[src/rtl/contador_universal.sv]
// -----------------------------------------------------------------------------
// contador_universal
//
// General-purpose up/down counter with a programmable modulus, a prescaler,
// a synchronous load, and either auto-reload or one-shot operation. It serves
// timers, clock dividers and display-scan sequencing.
//
// Ports
//   clk       in   rising-edge clock for all state
//   reset     in   asynchronous, active-low reset
//   en        in   count enable; low freezes both prescaler and counter
//   dir       in   0 = count up, 1 = count down
//   load      in   synchronous load strobe, highest synchronous priority
//   load_val  in   [N-1:0] value written to count on load
//   modulo    in   [N-1:0] terminal value; count range is 0..modulo
//   one_shot  in   0 = auto-reload, 1 = stop at the terminal value
//   prescale  in   [PRESCALE_W-1:0] a tick every prescale+1 enabled cycles
//   count     out  [N-1:0] current count
//   tc        out  registered one-cycle terminal-count pulse
//   done      out  sticky flag, set when a one-shot run finishes
// -----------------------------------------------------------------------------
module contador_universal #(
  parameter int N          = 4,
  parameter int PRESCALE_W = 8
) (
  input  logic                  clk,
  input  logic                  reset,
  input  logic                  en,
  input  logic                  dir,
  input  logic                  load,
  input  logic [N-1:0]          load_val,
  input  logic [N-1:0]          modulo,
  input  logic                  one_shot,
  input  logic [PRESCALE_W-1:0] prescale,
  output logic [N-1:0]          count,
  output logic                  tc,
  output logic                  done
);

  typedef enum logic {RUN = 1'b0, STOP = 1'b1} state_t;

  localparam logic [N-1:0]          CNT_ONE = N'(1);
  localparam logic [PRESCALE_W-1:0] PRE_ONE = PRESCALE_W'(1);

  state_t                  state_q, state_d;
  logic [N-1:0]            count_q, count_d;
  logic                    tc_q, tc_d;
  logic                    done_q, done_d;
  logic [PRESCALE_W-1:0]   pre_cnt_q, pre_cnt_d;

  logic                    tick;
  logic                    terminal;
  logic                    run_tick;

  // Prescaler: a tick is an enabled cycle on which the divider reaches its
  // compare value. The divider keeps running in STOP; only the counter
  // ignores the resulting ticks.
  assign tick     = en && (pre_cnt_q == prescale);
  assign run_tick = tick && (state_q == RUN) && !load;

  // Up-count uses >= so a count loaded above modulo wraps back into range on
  // the next tick instead of running on through 2^N.
  assign terminal = dir ? (count_q == '0) : (count_q >= modulo);

  // ---------------------------------------------------------------------------
  // State register
  // ---------------------------------------------------------------------------
  // NOTE: sequential state uses non-blocking assignments only, so every flop
  // samples the pre-edge values computed by the combinational blocks.
  always_ff @(posedge clk or negedge reset) begin
    if (!reset) begin
      state_q   <= RUN;
      count_q   <= '0;
      tc_q      <= 1'b0;
      done_q    <= 1'b0;
      pre_cnt_q <= '0;
    end else begin
      state_q   <= state_d;
      count_q   <= count_d;
      tc_q      <= tc_d;
      done_q    <= done_d;
      pre_cnt_q <= pre_cnt_d;
    end
  end

  // ---------------------------------------------------------------------------
  // Next-state logic
  // ---------------------------------------------------------------------------
  // NOTE: every signal driven here gets a default first, so no path through
  // the block leaves a value unassigned and no latch is inferred.
  always_comb begin
    state_d = state_q;
    if (load) begin
      state_d = RUN;
    end else if (run_tick && terminal && one_shot) begin
      state_d = STOP;
    end
  end

  // ---------------------------------------------------------------------------
  // Datapath / registered-output next values
  // ---------------------------------------------------------------------------
  always_comb begin
    count_d   = count_q;
    tc_d      = 1'b0;
    done_d    = done_q;
    pre_cnt_d = pre_cnt_q;

    // Prescaler divider
    if (load) begin
      pre_cnt_d = '0;
    end else if (en) begin
      pre_cnt_d = tick ? '0 : pre_cnt_q + PRE_ONE;
    end

    // Counter; load wins and discards any tick in the same cycle.
    if (load) begin
      count_d = load_val;
      done_d  = 1'b0;
    end else if (run_tick) begin
      if (terminal) begin
        tc_d = 1'b1;
        if (one_shot) begin
          done_d = 1'b1;             // count holds its terminal value
        end else begin
          count_d = dir ? modulo : '0;
        end
      end else begin
        count_d = dir ? count_q - CNT_ONE : count_q + CNT_ONE;
      end
    end
  end

  // ---------------------------------------------------------------------------
  // Outputs: straight from the registers, no extra latency
  // ---------------------------------------------------------------------------
  always_comb begin
    count = count_q;
    tc    = tc_q;
    done  = done_q;
  end

endmodule

[config.mk]
export PLATFORM = ihp-sg13g2
export DESIGN_NAME = contador_universal
export DESIGN_NICKNAME = d
export VERILOG_FILES = /design/src/rtl/contador_universal.sv
export SDC_FILE = /design/constraint.sdc
export NUM_CORES = 1
export LEC_CHECK = 0
export BUFFER_PORTS_ARGS = -buffer_cell sg13g2_buf_4
export CAP_MARGIN = 20
export CORE_AREA = 24 24 87 90
export CTS_CLUSTER_SIZE = 8
export DETAILED_ROUTE_END_ITERATION = 8
export DIE_AREA = 0 0 111 114
export GPL_TIMING_DRIVEN = 0
export PLACE_DENSITY = 0.7
export RECOVER_POWER = 100
export SETUP_SLACK_MARGIN = 0.15
export SYNTH_ARGS = -nofsm -noshare
export SYNTH_HDL_FRONTEND = slang
export SYNTH_SLANG_ARGS = --single-unit
[constraint.sdc]
create_clock -name clk -period 2.1 [get_ports clk]
set_clock_uncertainty 0.1 [all_clocks]
set_input_delay 0.21 -clock clk [delete_from_list [all_inputs] [get_ports clk]]
set_output_delay 0.21 -clock clk [all_outputs]
set_load 0.05 [all_outputs]
======== Yosys cells after proc, flatten, opt, wreduce, memory -nomap -nowiden ========
Cells that the tools add are included.
word-level totals
  bits of input ports ..................... 22
  output and inout port bits .............. 6
  flip-flop bits (word level) ............. 15
  word-level logic and storage cells ...... 45
operators by class
  bitwise gates (word level) .............. 1
  $add $sub $neg .......................... 3
  equal/unequal tests ..................... 2
  reduce and logical (&&, ||, !) cells .... 14
  mux-type cells .......................... 19
  magnitude comparators ................... 1
operator list
  operator               number
  $mux W4                6
  $mux W8                3
  $mux W1                10
  $reduce_bool A2 Y1     5
  $add A8 B1 Y8 const B  1
  $eq A8 B8 Y1           1
  $logic_and A1 B1 Y1    5
  $add A4 B1 Y4 const B  1
  $ge A4 B4 Y1           1
  $logic_not A4 Y1       1
  $sub A4 B1 Y4 const B  1
  $ne A3 B3 Y1 const B   1
  $reduce_and A3 Y1      1
  $reduce_and A2 Y1      1
  $logic_not A1 Y1       1
  $not A1 Y1             1

======== Logic depth before layout (Yosys ltp) ========
  depth after elaboration ................. 8
  depth in mapped cells ................... 6
  mapped depth without buffers ............ 6

======== Least setup slack after synthesis ========
Ideal clock, no wire load.
  path kind ............................... reg2reg
  from .................................... reg count_q[2], in the netlist count[2]
  to ...................................... reg count_q[3], in the netlist count[3]
  clock period less this slack ............ 1.411 ns
  data required time ...................... 1.883 ns
  arrival time ............................ 1.194 ns
  buffers on the path ..................... 1
  cell stages (with the launch flop) ...... 7
  slack ................................... 0.689 ns
  library setup time ...................... 0.117 ns
  cells stage by stage .................... dfrbpq_1 -> buf_4 -> a221oi_1 -> a221oi_1 -> or3_2 -> mux2_1 -> and2_1
between the ends
  longest elaborated chain between the ends .. 5
  elaborated cells between the ends (all ways) .. 11
  those cells by class .................... add/sub: 2; order compare: 1; eq/ne: 1; mux: 5; reduce/logical: 2
ends and longest elaborated chain
  item                                         line     source
  from (decl)                                  46       logic [N-1:0] count_q, count_d;
  from (signal assigned)                       79       count_q <= count_d;
  $add A4 B1 Y4, or another cell as far along  129      count_d = dir ? count_q - CNT_ONE : count_q + CNT_ONE;
  $mux W4 or $mux W1 (tied branches)           129, 63
  $mux W4                                      121      if (terminal) begin
  $mux W4                                      120      end else if (run_tick) begin
  $mux W4                                      117      if (load) begin
Parallel ways exist; a longest one is shown, timed or not. The select of a mux whose other input is x is not followed.
A chain may end at the register's enable or synchronous reset.

======== Worst setup path after layout ========
  from .................................... reg count_q[3], in the netlist count[3]
  to ...................................... reg count_q[3], in the netlist count[3]
The elaborated chain is that of the path after synthesis.

==> out/qor.tcl <==
set qor(cts_tree) {built}
set qor(remaining_drc_errors) 0
set qor(slew_violations) 0
set qor(regToRegEndpoint) {count[3]}
set qor(critical_path.max_fanout) 8
set qor(antennaDiodeCount) 0
set qor(grt_start_max_net_pins) 9
set qor(reg2reg_depth) 7
set qor(fmax_ghz) 0.658
set qor(finalPower_uw) 567
set qor(fanout_violations) 0
set qor(hold_class) {input pin to flop}
set qor(ff2ff_setup_slack_ps) 580
set qor(timing.hold.worst.start) {load_val[2]}
set qor(post-route-util) 0.570
set qor(worst_setup_hold_path_clk_slew_ps) 90
set qor(yosys_register_bits) 14
set qor(number_of_instances_resized_during_post_cts_repair) 0
set qor(port_buffers) 26
set qor(startpoint_type) {flop}
set qor(first_global_vias) 968
set qor(grt.overflow.total) 0
set qor(globalplace.congestion) 0.491
set qor(postSynthNetCount) 142
set qor(synth_area_per_cell_um2) 14.8
set qor(max-cap-violations) 0
set qor(setup-violations-final) 0
set qor(grt_pass1_wl_mm) 5.90
set qor(cts.repair_timing.setup_buffer_count) 0
set qor(design.final.nets) 178
set qor(antenna_violations_before_repair) 0
set qor(type_of_element_capturing_the_critical_path) {flop}
set qor(synthSimpleGateAreaFrac) 0.302
set qor(cp_launch_point) {count[3]}
set qor(drive_gt1_frac) 0.162
set qor(post_drt_wl_per_cell_um) 23.9
set qor(drt_pass1_iterations) 4
set qor(setup.worst_path.class) {flop to flop}
set qor(timing.final.hold_violations) 0
set qor(root_buffer) {sg13g2_buf_2}
set qor(cts_inserted_buffers) 3
set qor(vdd_drop_max_mv) 1.07
set qor(tapcell.inserted) 0
set qor(x_dimension_of_the_die_um) 111
set qor(synth_compound_gate_area_share) 0.124
set qor(setup_tns_ps) 0
set qor(cts_sinks) 14
set qor(ant_nets) 0
set qor(drt-vias-per-instance) 5.90
set qor(power.density_cell_area_nw_per_um2) 262
set qor(synth_seq_area_share) 0.385
set qor(yosysWarningCount) 1
set qor(timing.hold.worst_path_depth) 3
set qor(htree_num_levels) 1
set qor(hold_slack_ps) 95.8
set qor(wirelength_mm) 3.68
set qor(place_hpwl_mm) 3.03
set qor(core-area_um2) 3800
set qor(synthesis.instances) 120
set qor(track_usage) 0.0423
set qor(area.growth.synth_to_final_pct) 21.6
set qor(critPathCapture) {count[3]}
set qor(dieArea_um2) 12700
set qor(slew_headroom) 0.862
set qor(row_count) 16
set qor(num-fill-cells) 225
set qor(routed-via-count) 909
set qor(synth_flop_cell) {sg13g2_dfrbpq_1}
set qor(worst_pin_slew_ps) 347
set qor(leakage_nw) 111
set qor(launching_point_of_the_worst_reg2reg_path) {count[3]}
set qor(synth_comb_area_leader) {simple AND/OR/NAND/NOR gates}
set qor(synth.mux.area_fraction) 0.0102
set qor(drtIter0Drc) 49
set qor(floorplan.initialDensity) 0.469
set qor(arrival_ps) 1510
set qor(worstSkewPairLatency_ps) 180
set qor(run_status) {complete, no violations}
set qor(io_pins) 28
set qor(rsz0062_at_grt) {false}
set qor(fin_crit_ps) 1520
set qor(synth_area_um2) 1780
set qor(clock_tree.buffer_depth) 2
set qor(worst_ep_required_time_ps) 2090
set qor(cts.hold.buffers_added) 0
set qor(layout_worst_path_cycle_share) 0.723
set qor(area_share_of_xor_xnor_cells_in_the_synthesized_design) 0.139
set qor(die_ht_um) 114
set qor(post_synth_num_cell_types) 29
-- per-layer routing --
metal | vias up | global-route usage | part of all wire | wire length, um
Metal5 | - | 0 | 0 | 0
Metal4 | 0 | 0 | 0.019 | 70
Metal3 | 17 | 0.0656 | 0.44 | 1610
Metal2 | 401 | 0.110 | 0.54 | 1990
Metal1 | 491 | - | - | -
-- Yosys cell counts (3+ instances only) --
master / count / area share
sg13g2_o21ai_1: 8 / 0.041
sg13g2_nor3_1: 6 / 0.031
sg13g2_a21oi_1: 5 / 0.025
sg13g2_xor2_1: 12 / 0.098
sg13g2_and2_1: 4 / 0.020
sg13g2_xnor2_1: 5 / 0.041
sg13g2_nor2b_1: 6 / 0.031
sg13g2_buf_1: 4 / 0.016
sg13g2_a221oi_1: 4 / 0.033
sg13g2_nor2_1: 13 / 0.053
sg13g2_inv_1: 5 / 0.015
sg13g2_a22oi_1: 3 / 0.018
sg13g2_nand2_1: 8 / 0.033
sg13g2_dfrbpq_1: 14 / 0.38
sg13g2_nand2b_1: 5 / 0.025
-- power breakdown --
| group | switching [mW] | total (mW) | internal, mW |
|---|---|---|---|
| Sequential | 0.00526 | 0.371 | 0.365 |
| Clock | 0.0580 | 0.0871 | 0.0290 |
| Combinational | 0.0583 | 0.109 | 0.0511 |
| Total | 0.122 | 0.567 | 0.446 |
-- logic make-up after synthesis --
family                 Yosys count
XOR/XNOR                        17
multiplexers                     1
AO/OA/AOI/OAI                   21
AND/OR/NAND/NOR                 57
buffers and inverters           10
flip-flops                      14
-- metrics by stage --
step / cell area (um^2) / instances / setup WS (ps)
4_1_cts: 2220 / 154 / 613
3_5_place_dp: 2200 / 151 / 637
3_3_place_gp: 2160 / 146 / 666
6_report: 2170 / 154 / 581
5_1_grt: 2170 / 154 / 471
2_1_floorplan: 1780 / 120 / 689
-- worst min path at each step --
stage | end | slack [ps]
final | count[2] | 100
after global routing | count[2] | 100
after CTS | count[2] | 90
after detailed placement | state_q | 230
after global placement | state_q | 220
after floorplan | count[0] | 210
-- area by class of cell --
cell class                      count  area (um^2)  area share
Buffer                              5         43.5      0.0201
Multi-Input combinational cell     96         1010       0.467
Inverter                            5         27.2      0.0126
Timing Repair Buffer               31          370       0.171
Sequential cell                    14          686       0.317
Clock buffer                        3         27.2      0.0126
-- state kept, by name (all words and copies together) (netlist names) --
| signal | flops |
|---|---|
| state_q | 1 |
| pre_cnt_q | 8 |
| count | 4 |
| tc | 1 |
-- critical path, stage by stage (launching register included) --
cell and delay, ps:
sg13g2_dfrbpq_1 210, sg13g2_buf_1 150, sg13g2_nor2b_1 130, sg13g2_a221oi_1 50, sg13g2_a221oi_1 270, sg13g2_or3_1 240
sg13g2_mux2_1 190, sg13g2_and2_1 70
-- placed cells by master, fill, tap and decap left out --
cell                  instances
sg13g2_nor2_1                13
sg13g2_or2_1                  2
sg13g2_nand3b_1               1
sg13g2_dfrbpq_1              14
sg13g2_nor4_1                 2
sg13g2_nand2b_1               5
sg13g2_and4_1                 1
sg13g2_nor2b_1                6
sg13g2_dlygate4sd2_1          1
sg13g2_nor3_2                 1
sg13g2_a221oi_1               4
sg13g2_buf_2                  3
sg13g2_o21ai_1                8
sg13g2_a21oi_1                5
sg13g2_inv_1                  5
sg13g2_nor4_2                 1
sg13g2_buf_1                 15
sg13g2_xor2_1                12
sg13g2_nand4_1                2
sg13g2_nor3_1                 6
sg13g2_a21o_1                 1
sg13g2_or3_1                  2
sg13g2_a22oi_1                3
sg13g2_xnor2_1                5
sg13g2_buf_4                 20
sg13g2_and2_1                 4
sg13g2_and3_1                 1
sg13g2_nand3_1                2
sg13g2_nand2_1                8
sg13g2_mux2_1                 1
No activity file was read; power rests on OpenSTA's default activity.
